`config.mk`:
```
export PLATFORM = asap7
export DESIGN_NAME = byte_unit
export DESIGN_NICKNAME = d
export VERILOG_FILES = /design/src/rtl/byte_unit_pkg.sv /design/src/rtl/byte_fifo.sv /design/src/rtl/byte_unit.sv
export SDC_FILE = /design/constraint.sdc
export NUM_CORES = 1
export LEC_CHECK = 0
export BUFFER_PORTS_ARGS = -buffer_cell BUFx2_ASAP7_75t_R
export CAP_MARGIN = 25
export CORE_MARGIN = 1
export CORE_UTILIZATION = 50
export CORNER = BC
export CTS_CLUSTER_SIZE = 25
export DETAILED_ROUTE_END_ITERATION = 10
export GPL_TIMING_DRIVEN = 0
export PLACE_DENSITY = 0.68
export SLEW_MARGIN = 30
export SYNTH_ARGS = -nofsm -noshare
export SYNTH_HDL_FRONTEND = slang
export SYNTH_SLANG_ARGS = --single-unit
```
`constraint.sdc`:
```
# times in ps, capacitances in fF
create_clock -name clk -period 260 [get_ports clk]
set_input_delay 26 -clock clk [delete_from_list [all_inputs] [get_ports clk]]
set_output_delay 26 -clock clk [all_outputs]
set_load 1 [all_outputs]
```
`src/rtl/byte_unit_pkg.sv`:
```
// Shared defaults and types for the bit -> byte -> bit relay unit.
package byte_unit_pkg;

    localparam int BYTE_W_DEF     = 8;
    localparam int FIFO_DEPTH_DEF = 4;

    typedef logic [7:0] byte_t;

    // Serialiser phases: wait for a byte, offer one bit, enforce a dead cycle.
    typedef enum logic [1:0] {
        IDLE = 2'd0,
        SEND = 2'd1,
        GAP  = 2'd2
    } tx_state_t;

endpackage

```
`src/rtl/byte_fifo.sv`:
```
// Small synchronous FIFO with show-ahead read data and occupancy-based flags.
module byte_fifo
    import byte_unit_pkg::*;
#(
    parameter int WIDTH = BYTE_W_DEF,
    parameter int DEPTH = FIFO_DEPTH_DEF
) (
    input  logic             clk,
    input  logic             rst,
    input  logic             push,
    input  logic             pop,
    input  logic [WIDTH-1:0] wdata,
    output logic [WIDTH-1:0] rdata,
    output logic             full,
    output logic             empty
);

    localparam int AW = (DEPTH > 1) ? $clog2(DEPTH) : 1;
    localparam int CW = AW + 1;

    logic [WIDTH-1:0] mem_q [DEPTH];
    logic [AW-1:0]    wr_ptr_q, wr_ptr_d;
    logic [AW-1:0]    rd_ptr_q, rd_ptr_d;
    logic [CW-1:0]    count_q, count_d;
    logic             push_ok;
    logic             pop_ok;

    assign push_ok = push && !full;
    assign pop_ok  = pop && !empty;
    assign full    = (count_q == CW'(DEPTH));
    assign empty   = (count_q == '0);
    assign rdata   = mem_q[rd_ptr_q];

    // Pointer and occupancy update; pointers wrap naturally at a power-of-2 depth.
    always_comb begin
        wr_ptr_d = wr_ptr_q;
        rd_ptr_d = rd_ptr_q;
        count_d  = count_q;
        if (push_ok) wr_ptr_d = wr_ptr_q + AW'(1);
        if (pop_ok)  rd_ptr_d = rd_ptr_q + AW'(1);
        case ({push_ok, pop_ok})
            2'b10:   count_d = count_q + CW'(1);
            2'b01:   count_d = count_q - CW'(1);
            default: count_d = count_q;
        endcase
    end

    // Control state registers; reset empties the FIFO.
    always_ff @(posedge clk) begin
        if (rst) begin
            wr_ptr_q <= '0;
            rd_ptr_q <= '0;
            count_q  <= '0;
        end else begin
            wr_ptr_q <= wr_ptr_d;
            rd_ptr_q <= rd_ptr_d;
            count_q  <= count_d;
        end
    end

    // Storage array; contents are don't-care until written, so no reset.
    always_ff @(posedge clk) begin
        if (push_ok) mem_q[wr_ptr_q] <= wdata;
    end

endmodule

```
`src/rtl/byte_unit.sv`:
```
// Relay between two single-bit semaphores: gathers LSB-first bits into bytes,
// buffers them, and replays them one strobed bit at a time downstream.
module byte_unit
    import byte_unit_pkg::*;
#(
    parameter int BYTE_W     = BYTE_W_DEF,
    parameter int FIFO_DEPTH = FIFO_DEPTH_DEF
) (
    input  logic clk,
    input  logic rstn,            // active-high synchronous reset despite the name
    input  logic sema_valid_i,
    input  logic sema_data_i,
    output logic sema_ready_o,
    input  logic sema_is_empty_i,
    output logic sema_write_o,
    output logic sema_data_o
);

    localparam int            IW   = (BYTE_W > 1) ? $clog2(BYTE_W) : 1;
    localparam logic [IW-1:0] LAST = IW'(BYTE_W - 1);

    logic [IW-1:0]     bit_cnt_q, bit_cnt_d;
    logic [BYTE_W-1:0] shreg_q, shreg_d;
    logic              accept;
    logic              push;

    logic              fifo_pop;
    logic              fifo_full;
    logic              fifo_empty;
    logic [BYTE_W-1:0] fifo_rdata;

    tx_state_t         state_q, state_d;
    logic [IW-1:0]     idx_q, idx_d;
    logic [BYTE_W-1:0] txreg_q, txreg_d;
    logic              write_q, write_d;
    logic              data_q, data_d;

    // Ready only depends on buffer space, never on valid, so no comb loop upstream.
    assign sema_ready_o = !fifo_full && !rstn;
    assign accept       = sema_valid_i && sema_ready_o;
    assign push         = accept && (bit_cnt_q == LAST);
    assign fifo_pop     = (state_q == IDLE) && !fifo_empty;
    assign sema_write_o = write_q;
    assign sema_data_o  = data_q;

    // Deserialiser: the pushed word is shreg_d, so the final bit lands in the same edge.
    always_comb begin
        shreg_d   = shreg_q;
        bit_cnt_d = bit_cnt_q;
        if (accept) begin
            shreg_d[bit_cnt_q] = sema_data_i;
            bit_cnt_d          = (bit_cnt_q == LAST) ? '0 : bit_cnt_q + IW'(1);
        end
    end

    byte_fifo #(
        .WIDTH (BYTE_W),
        .DEPTH (FIFO_DEPTH)
    ) u_fifo (
        .clk   (clk),
        .rst   (rstn),
        .push  (push),
        .pop   (fifo_pop),
        .wdata (shreg_d),
        .rdata (fifo_rdata),
        .full  (fifo_full),
        .empty (fifo_empty)
    );

    // Serialiser: GAP forces a dead cycle so the downstream flag can fall after each write.
    always_comb begin
        state_d = state_q;
        idx_d   = idx_q;
        txreg_d = txreg_q;
        write_d = 1'b0;
        data_d  = data_q;
        case (state_q)
            IDLE: begin
                if (!fifo_empty) begin
                    txreg_d = fifo_rdata;
                    idx_d   = '0;
                    state_d = SEND;
                end
            end
            SEND: begin
                if (sema_is_empty_i) begin
                    write_d = 1'b1;
                    data_d  = txreg_q[idx_q];
                    state_d = GAP;
                end
            end
            GAP: begin
                if (idx_q == LAST) begin
                    state_d = IDLE;
                end else begin
                    idx_d   = idx_q + IW'(1);
                    state_d = SEND;
                end
            end
            default: state_d = IDLE;
        endcase
    end

    // Control and output registers; reset drops any partial or in-flight byte.
    always_ff @(posedge clk) begin
        if (rstn) begin
            bit_cnt_q <= '0;
            state_q   <= IDLE;
            idx_q     <= '0;
            write_q   <= 1'b0;
            data_q    <= 1'b0;
        end else begin
            bit_cnt_q <= bit_cnt_d;
            state_q   <= state_d;
            idx_q     <= idx_d;
            write_q   <= write_d;
            data_q    <= data_d;
        end
    end

    // Datapath registers; their contents are only consumed under control qualification.
    always_ff @(posedge clk) begin
        shreg_q <= shreg_d;
        txreg_q <= txreg_d;
    end

endmodule

```
==> impl_metrics.json, run 1 <==
{
  "cts_resized": 0,
  "synthCells": 332,
  "skew_ps": 4.51,
  "relSlewSlack": 0.712,
  "stdcell_area_um2": 48.3,
  "drc_errors": 0,
  "dieArea_um2": 128,
  "swShare": 0.268,
  "syn_area_um2": 43.3,
  "grt_start_max_net_pins": 12,
  "cts_root_buffer": "BUFx2",
  "p_per_area_nw_per_um2": 23700,
  "clockBufferDepth": 2,
  "cp.arrival_ps": 244,
  "synth_area_per_cell_um2": 0.130,
  "syn_nets": 337,
  "drt-total-wl_um": 732,
  "path_cells": "AND2x4 -> AO211x2 -> OR4x2 -> BUFx6f -> NAND2x1 -> OA21x2",
  "cp.depth": 6,
  "fin_cells": 423,
  "endpoint_kind": "flip-flop",
  "reg2reg_setup_slack_ps": 54,
  "ant_nets": 0,
  "hold_buffers": 0,
  "htreeDepth": 3,
  "rows": 34,
  "finalCritPeriodShare": 0.792,
  "numClockSinks": 64,
  "clock_latency_ps": 47,
  "regToRegEndpoint": "u_fifo.mem_q[1][2]",
  "cts_made_buffers": 9,
  "initial_core_util": 0.510,
  "setup_viol": 0,
  "max_freq_ghz": 4.86,
  "crit_required_ps": 298,
  "num_antenna_cells": 0,
  "hp-class": "in -> reg",
  "slew_violations": 0,
  "drive_above_1_share": 0.352,
  "die_x_um": 11.3,
  "worstSetupStartpoint": "u_fifo.count_q[1]",
  "fin_util": 0.570,
  "max_stage_delay_ps": 55,
  "core_um2": 84.8,
  "synthArstFlopShare": 0,
  "hold_viol": 0,
  "crit_path_end": "u_fifo.mem_q[1][2]",
  "hold_ws_ps": 3.85,
  "grt_usage": 0.0761,
  "worstSetupPathType": "reg -> reg",
  "cts_setup_buffers": 0,
  "drtPass1Iterations": 2,
  "wire_per_inst_um": 1.73,
  "ys_seq_elements": 64,
  "fill_cells": 435,
  "cap_violations": 0,
  "synth_top_area_share": 0.431,
  "io_pins": 8,
  "place.gp.congestion": 0.544,
  "path_buf_inv": 1,
  "combPwrFrac": 0.233,
  "fin_nets": 355,
  "worstMarginPinSlew_ps": 92.1,
  "final.min_clock_period_ps": 206,
  "dieHeight_um": 11.3,
  "dp.cells": 407,
  "yosysSeqAreaShare": 0.431,
  "crit_family": "simple AND/OR/NAND/NOR gates",
  "reg2reg_from": "u_fifo.count_q[1]",
  "leakagePower_nw": 32.9,
  "hpwl_um": 523,
  "cts_tree": "built",
  "peakVddDrop_v": 0.00603,
  "ys_top_cells_by_area": "DFFHQNx1, NAND2x1, OA21x2, INVx1, AO21x1",
  "r2r_cells": 6,
  "grt_pass1_vias": 2608,
  "vias": 2774,
  "via_per_inst": 6.56,
  "status": "finished, final reports clean",
  "grt_first_pass_wirelength_mm": 1.22,
  "synth.distinct_cells": 31,
  "grt_remaining_overflow": 0,
  "drt_iter0_drc": 75,
  "power_frac_seq": 0.415,
  "slowest_stage": "DFFHQNx1",
  "crit_fanout": 10,
  "switchingPower_w": 0.000308,
  "pwr-share-clk": 0.352,
  "rsz0062_at_grt": "no",
  "power.internal_w": 0.000838,
  "yosysTopAreaCell": "DFFHQNx1",
  "fin_setup_tns_ps": 0,
  "syn2layout_area_growth_pct": 11.7,
  "synthFlopType": "DFFHQNx1",
  "port_buffers": 7,
  "placed_cell_area_um2": 45.8,
  "start_kind": "flip-flop",
  "path_clk_slew_ps": 27,
  "yosysWarnings": 1,
  "hp-start": "rstn"
}
[worst min-delay path, stage by stage]
cell and delay (ps):
BUFx2 12, INVx2 11, AND3x1 14
[state kept, by name, summed over array words and instances (netlist names)]
| signal | count |
|---|---|
| bit_cnt_q | 3 |
| idx_q | 3 |
| sema_data_o | 1 |
| sema_write_o | 1 |
| shreg_q | 7 |
| state_q | 2 |
| txreg_q | 8 |
| u_fifo.count_q | 3 |
| u_fifo.mem_q | 32 |
| u_fifo.rd_ptr_q | 2 |
| u_fifo.wr_ptr_q | 2 |
[per-layer routing]
| metal | GRT usage | up-vias | wire length, µm |
|---|---|---|---|
| M7 | 0 | - | 0 |
| M6 | 0 | 0 | 0 |
| M5 | 0.0194 | 0 | 12 |
| M4 | 0.0223 | 13 | 33 |
| M3 | 0.152 | 68 | 364 |
| M2 | 0.177 | 1548 | 321 |
| M1 | - | 1145 | - |
[through the flow]
stage	setup WS, ps	total power [W]
finish	54.1	0.00115
global route	48.2	0.00117
CTS	54.8	0.00115
detailed placement	56.3	0.000758
global placement	57.1	0.000755
floorplan	69.0	0.000723
[layout by cell type (no fill, tap or decap), types with 4 or more instances in the layout]
cell      instances
AND2x2           18
AND3x1            7
AND4x1            5
AO21x1           20
AO221x1           6
AOI21x1           8
BUFx12            4
BUFx2            26
BUFx3             4
DFFHQNx1         64
INVx1            41
NAND2x1          42
NOR2x1           15
OA211x2          15
OA21x2           32
OR2x2             5
OR3x1            12
XNOR2x2           5
[Yosys cell counts, types with 2 or more instances]
cell	instances
OR4x1	3
OR2x2	5
AND2x2	18
BUFx6f	2
NAND2x1	42
AND2x4	2
DFFHQNx1	64
BUFx3	4
OR3x1	12
AND3x1	7
NOR2x1	15
OA211x2	15
AND4x2	3
AOI21x1	8
AO221x1	6
AO21x1	20
BUFx2	10
INVx1	41
XNOR2x2	5
OAI21x1	2
AOI211x1	3
AND4x1	5
OA21x2	32
[how the worst min path moves through the flow]
stage	endpoint	slack [ps]	depth (start not counted)
global placement	txreg_q[4]	39	1
finish	bit_cnt_q[0]	4	3
global route	bit_cnt_q[0]	3	3
floorplan	u_fifo.wr_ptr_q[1]	35	2
detailed placement	txreg_q[4]	40	1
CTS	bit_cnt_q[0]	4	3
[power groups by stage]
stage | registers (W) | logic [W] | clock network (W)
2_1_floorplan | 0.000488 | 0.000236 | 0
3_3_place_gp | 0.000491 | 0.000265 | 0
3_5_place_dp | 0.000491 | 0.000267 | 0
4_1_cts | 0.000476 | 0.000267 | 0.000403
5_1_grt | 0.000478 | 0.000281 | 0.000416
6_report | 0.000475 | 0.000267 | 0.000403
[logic make-up after synthesis]
group | synth area share
flops | 0.431
simple gates | 0.243
buf+inv | 0.0805
xor+xnor | 0.0185
compound gates | 0.227
[layout make-up]
type                    count  area, µm²  share of cell area
multi-input cells         209       21.1               0.437
flip-flops and latches     64       18.7               0.386
clock buffers              16       2.58              0.0534
well taps                  68       1.98              0.0410
inverters                  42       1.85              0.0383
plain buffers              17       1.63              0.0338
repair buffers              7      0.510              0.0106
Note: power is estimated with default switching activity, not from simulation.
==> run 2: changes to the inputs <==
Clock period 260 ps to 199 ps, I/O delays scaled along.
==> run 2 against run 1 <==
Compared with the run above: total power up 32%; clock skew down 0.19 ps; register-to-register slack worse by 49 ps; utilization up 1.3 points; first-iteration DRC count down 16%.
==> impl_metrics.json, run 2 (synthesized netlist as in run 1, its figures left out) <==
{
  "fill_cells": 440,
  "endpoint_kind": "flip-flop",
  "fin_setup_tns_ps": 0,
  "layout_common_cells": "DFFHQNx1, NAND2x1, INVx1",
  "crit_required_ps": 237,
  "hold_viol": 0,
  "leakagePower_nw": 34.3,
  "drc_errors": 0,
  "dieArea_um2": 128,
  "rsz0062_at_grt": "no",
  "clock_latency_ps": 46,
  "grt_start_max_net_pins": 12,
  "via_per_inst": 6.45,
  "top_regs": "u_fifo.mem_q x32, txreg_q x8, shreg_q x7",
  "final.min_clock_period_ps": 194,
  "fin_cells": 435,
  "dp.cells": 407,
  "m2_length_um": 317,
  "numClockSinks": 64,
  "drt_iter0_drc": 63,
  "m3_length_um": 368,
  "rows": 34,
  "worstMarginPinSlew_ps": 57.0,
  "port_buffers": 7,
  "largest_reg_flops": 32,
  "cap_violations": 0,
  "syn2layout_area_growth_pct": 14.4,
  "cp.arrival_ps": 232,
  "wl_m4_um": 38,
  "stdcell_area_um2": 49.5,
  "drive_above_1_share": 0.381,
  "die_x_um": 11.3,
  "start_kind": "flip-flop",
  "crit_fanout": 10,
  "hp-class": "in -> reg",
  "max_freq_ghz": 5.16,
  "wire_per_inst_um": 1.69,
  "grt_first_pass_wirelength_mm": 1.23,
  "initial_core_util": 0.510,
  "status": "finished, final reports clean",
  "peakVddDrop_v": 0.00787,
  "io_pins": 8,
  "cts_root_buffer": "BUFx2",
  "placed_cell_area_um2": 45.8,
  "setup_viol": 0,
  "htreeDepth": 3,
  "dieHeight_um": 11.3,
  "cts_made_buffers": 9,
  "grt_pass1_vias": 2644,
  "ant_nets": 0,
  "clockBufferDepth": 2,
  "place.gp.congestion": 0.544,
  "grt_remaining_overflow": 0,
  "cts_tree": "built",
  "slew_violations": 0,
  "p_per_area_nw_per_um2": 30600,
  "fin_nets": 367,
  "vias": 2805,
  "drt-total-wl_um": 736,
  "largest-register": "u_fifo.mem_q",
  "relSlewSlack": 0.822,
  "grt_usage": 0.0770,
  "layout_commonest_cell": "DFFHQNx1",
  "worstSetupPathType": "reg -> reg",
  "reg2reg_setup_slack_ps": 5,
  "path_clk_slew_ps": 27,
  "drtPass1Iterations": 4,
  "hpwl_um": 523,
  "num_antenna_cells": 0,
  "hold_ws_ps": 9.98,
  "skew_ps": 4.32,
  "finalCritPeriodShare": 0.973,
  "core_um2": 84.8
}
==> run 2: cell types whose count changed in the layout (fill, tap and decap cells not counted), sizes merged <==
| cell | change |
|---|---|
| BUF | +12 |
==> run 2: power breakdown <==
part | switching (W) | total [W] | internal, W
clock network | 0.000184 | 0.000524 | 0.000340
registers | 0.0000403 | 0.000619 | 0.000579
logic | 0.000178 | 0.000370 | 0.000191
total | 0.000403 | 0.00151 | 0.00111
==> run 2: area by class of cell <==
type / count / area (µm²) / share of cell area
plain buffers: 17 / 1.66 / 0.0336
clock buffers: 16 / 2.58 / 0.0522
repair buffers: 19 / 1.57 / 0.0318
flip-flops and latches: 64 / 18.7 / 0.378
well taps: 68 / 1.98 / 0.0401
multi-input cells: 209 / 21.1 / 0.427
inverters: 42 / 1.85 / 0.0374
==> run 2: routing by layer <==
metal  share of wire  GRT usage
M7                 0          0
M4             0.052     0.0213
M3              0.50      0.156
M6                 0          0
M5             0.016     0.0194
M2              0.43      0.178
==> run 2: timing repair <==
item | in CTS | in global routing
gates resized for setup | 3 | 1
pin swaps | 0 | 3
setup buffers | 3 | 6
hold buffers | 3 | 0
setup endpoints to repair | 14 | 14
hold endpoints to repair | 5 | 0
==> run 2: path summary, 6_finish.rpt <==
| check | cells past startpoint | start | endpoint |
|---|---|---|---|
| worst max-delay path | 7 | u_fifo.count_q[1] | u_fifo.mem_q[3][4] |
| worst min-delay path | 4 | rstn | bit_cnt_q[0] |
| worst max register to register | 7 | u_fifo.count_q[1] | u_fifo.mem_q[3][4] |
| worst min register to register | 1 | txreg_q[4] | txreg_q[4] |
==> run 2: through the flow <==
step / utilization / setup WS (ps) / total power, W
3_3_place_gp: 0.540 / -3.88 / 0.000987
2_1_floorplan: - / 8.04 / 0.000945
5_1_grt: 0.584 / 0.178 / 0.00155
3_5_place_dp: 0.540 / -4.65 / 0.000990
6_report: 0.584 / 5.35 / 0.00151
4_1_cts: 0.577 / 2.07 / 0.00151
==> run 2: worst max-delay path, stage by stage (launching register included) <==
cell,delay (ps)
DFFHQNx2,50
AND2x4,20
AO211x2,24
OR4x1,30
BUFx6f,17
BUFx12f,16
NAND2x1,9
OA21x2,16
==> run 3: changes to the inputs <==
Settings changed: ABC_AREA set to 1, CORE_UTILIZATION 50 to 45, PLACE_DENSITY 0.68 to unset, REMOVE_ABC_BUFFERS set to 1.
==> run 3 against run 2 <==
Compared with the run above: register-to-register slack barely moved; critical path depth increased by 2; cell count increased by 11%; global-route usage shrank 1.2 points; worst hold slack got worse by 4.9 ps; cell area increased by 6.4%; non-clock buffer count unchanged; highest routed layer unchanged; sequential power grew 15%.
==> impl_metrics.json, run 3 <==
{
  "dp.cells": 435,
  "largest-register": "u_fifo.mem_q",
  "largest_reg_flops": 32,
  "cpMostUsedCell": "OAI21x1",
  "port_buffers": 7,
  "finalCritPeriodShare": 0.973,
  "slowest_stage": "DFFHQNx2",
  "hpwl_um": 516,
  "dieArea_um2": 148,
  "grt_pass1_vias": 2735,
  "cp.arrival_ps": 229,
  "yosysWarnings": 1,
  "clockBufferDepth": 2,
  "slew_violations": 0,
  "initial_core_util": 0.460,
  "fin_cells": 482,
  "yosysSeqAreaShare": 0.409,
  "grt_first_pass_wirelength_mm": 1.22,
  "numClockSinks": 65,
  "place.gp.congestion": 0.497,
  "synth_common_cells": "DFFHQNx1, NOR2x1, INVx1",
  "max_stage_delay_ps": 51,
  "synthFlopType": "DFFHQNx1",
  "clock_latency_ps": 46,
  "ys_top_cells_by_area": "DFFHQNx1, NOR2x1, AO21x1, AOI21x1, INVx1",
  "drive_above_1_share": 0.260,
  "core_um2": 101,
  "endpoint_kind": "flip-flop",
  "cap_violations": 0,
  "drtPass1Iterations": 3,
  "crit_required_ps": 234,
  "via_per_inst": 6.09,
  "fill_cells": 545,
  "io_pins": 8,
  "grt_start_max_net_pins": 32,
  "power.internal_w": 0.00110,
  "num_antenna_cells": 0,
  "crit_fanout": 5,
  "worstMarginPinSlew_ps": 93.6,
  "hold_viol": 0,
  "layout_commonest_cell": "NOR2x1",
  "wire_per_inst_um": 1.59,
  "syn_area_um2": 46.4,
  "top_regs": "u_fifo.mem_q x32, shreg_q x8, txreg_q x8",
  "final.min_clock_period_ps": 194,
  "skew_ps": 3.41,
  "max_freq_ghz": 5.17,
  "synth.distinct_cells": 29,
  "synthArstFlopShare": 0,
  "synth.most_common_cell": "DFFHQNx1",
  "pwr-share-clk": 0.223,
  "ant_nets": 0,
  "peakVddDrop_v": 0.0109,
  "synth_area_per_cell_um2": 0.126,
  "yosysTopAreaCell": "DFFHQNx1",
  "cts_root_buffer": "BUFx2",
  "cts_tree": "built",
  "combPwrFrac": 0.353,
  "layout_common_cells": "NOR2x1, DFFHQNx1, INVx1",
  "hold_ws_ps": 5.07,
  "syn2layout_area_growth_pct": 13.6,
  "hp-class": "in -> reg",
  "grt_remaining_overflow": 0,
  "fin_nets": 408,
  "crit_family": "compound AO/OA/AOI/OAI gates",
  "start_kind": "flip-flop",
  "vias": 2937,
  "swShare": 0.343,
  "cts_made_buffers": 9,
  "power_frac_seq": 0.424,
  "dieHeight_um": 12.2,
  "htreeDepth": 3,
  "path_buf_inv": 1,
  "synth_top_area_share": 0.409,
  "die_x_um": 12.2,
  "grt_usage": 0.0646,
  "drt_iter0_drc": 56,
  "ys_seq_elements": 65,
  "path_clk_slew_ps": 23,
  "synthCells": 368,
  "rsz0062_at_grt": "yes",
  "drc_errors": 0,
  "worstSetupPathType": "reg -> reg",
  "rows": 37,
  "leakagePower_nw": 33.4,
  "power_w": 0.00167,
  "path_cells": "NAND2x2 -> OAI21x1 -> NOR2x2 -> BUFx6f -> NAND2x2 -> NOR2x2 -> NAND2x1 -> OAI21x1 -> OAI21x1",
  "status": "finished, final reports clean",
  "drt-total-wl_um": 764,
  "setup_viol": 0,
  "switchingPower_w": 0.000573,
  "relSlewSlack": 0.707,
  "p_per_area_nw_per_um2": 31800
}
==> run 3: changes by cell type after synthesis, sizes merged, moves of 6 or more <==
cell | before | now
AOI21 | 8 | 24
AND4 | 8 | 1
NOR2 | 15 | 65
AO21 | 20 | 49
OR3 | 12 | 0
OA21 | 32 | 14
NAND2 | 43 | 24
OAI21 | 2 | 17
AND2 | 20 | 8
INV | 42 | 60
OA211 | 15 | 3
AND3 | 7 | 13
==> run 3: worst paths after layout <==
check	from	endpoint	slack (ps)	depth (start not counted)
worst max-delay path	u_fifo.count_q[1]	u_fifo.mem_q[3][4]	5	9
worst min-delay path	rstn	u_fifo.count_q[0]	5	3
worst max register to register	u_fifo.count_q[1]	u_fifo.mem_q[3][4]	5	9
worst min register to register	txreg_q[7]	txreg_q[7]	39	1
==> run 3: cells by family after synthesis <==
logic type / Yosys count / synth area share
AOI/OAI and AO/OA: 114 / 0.257
and+or+nand+nor: 114 / 0.232
buffers and inverters: 74 / 0.0987
DFF: 65 / 0.409
xor gates and xnor gates: 1 / 0.00346
==> run 3: layout make-up <==
type                            count  area [µm²]  share of cell area
Tap cell                           74        2.16              0.0410
Clock buffer                       16        1.74              0.0330
Sequential cell                    65        19.1               0.362
Inverter                           60        2.83              0.0537
Timing Repair Buffer               36        3.16              0.0601
Multi-Input combinational cell    231        23.7               0.450
==> run 3: worst reg2reg max path: stages (launching register included) <==
cell and delay [ps]:
DFFHQNx2 51, NAND2x2 8, OAI21x1 18, NOR2x2 15
BUFx6f 17, NAND2x2 13, NOR2x2 12, NAND2x1 11
OAI21x1 25, OAI21x1 14
==> run 3: stage by stage <==
step	TNS, ps	cell area (µm²)	setup slack [ps]	utilization
CTS	0	50.6	0.0995	0.502
global placement	-1138	47.3	-43.0	0.469
finish	0	52.6	5.43	0.522
detailed placement	-1176	47.3	-43.9	0.469
floorplan	-345	44.6	-24.8	-
global route	-5.13	52.6	-1.71	0.522
==> run 3: repair_timing <==
| item | in CTS | in global routing |
|---|---|---|
| setup buffers | 8 | 17 |
| setup endpoints to repair | 43 | 27 |
| resized for setup | 14 | 3 |
| endpoints found under the hold margin | 5 | 0 |
| cloned | 0 | 2 |
| pin swaps | 4 | 10 |
| hold buffers | 4 | 0 |
==> run 3: power groups by stage <==
stage	sequential [W]	combinational, W	clock (W)
floorplan	0.000717	0.000486	0
global placement	0.000728	0.000543	0
detailed placement	0.000729	0.000545	0
CTS	0.000712	0.000564	0.000376
global route	0.000715	0.000620	0.000395
finish	0.000709	0.000590	0.000373
==> run 3: per-layer routing <==
metal | part of all wire | routed length, µm | up-vias | global-route usage
M1 | - | - | 1256 | -
M4 | 0.038 | 29 | 13 | 0.0207
M7 | 0 | 0 | - | 0
M6 | 0 | 0 | 0 | 0
M5 | 0.017 | 13 | 0 | 0.0208
M2 | 0.46 | 349 | 1606 | 0.150
M3 | 0.49 | 372 | 62 | 0.125
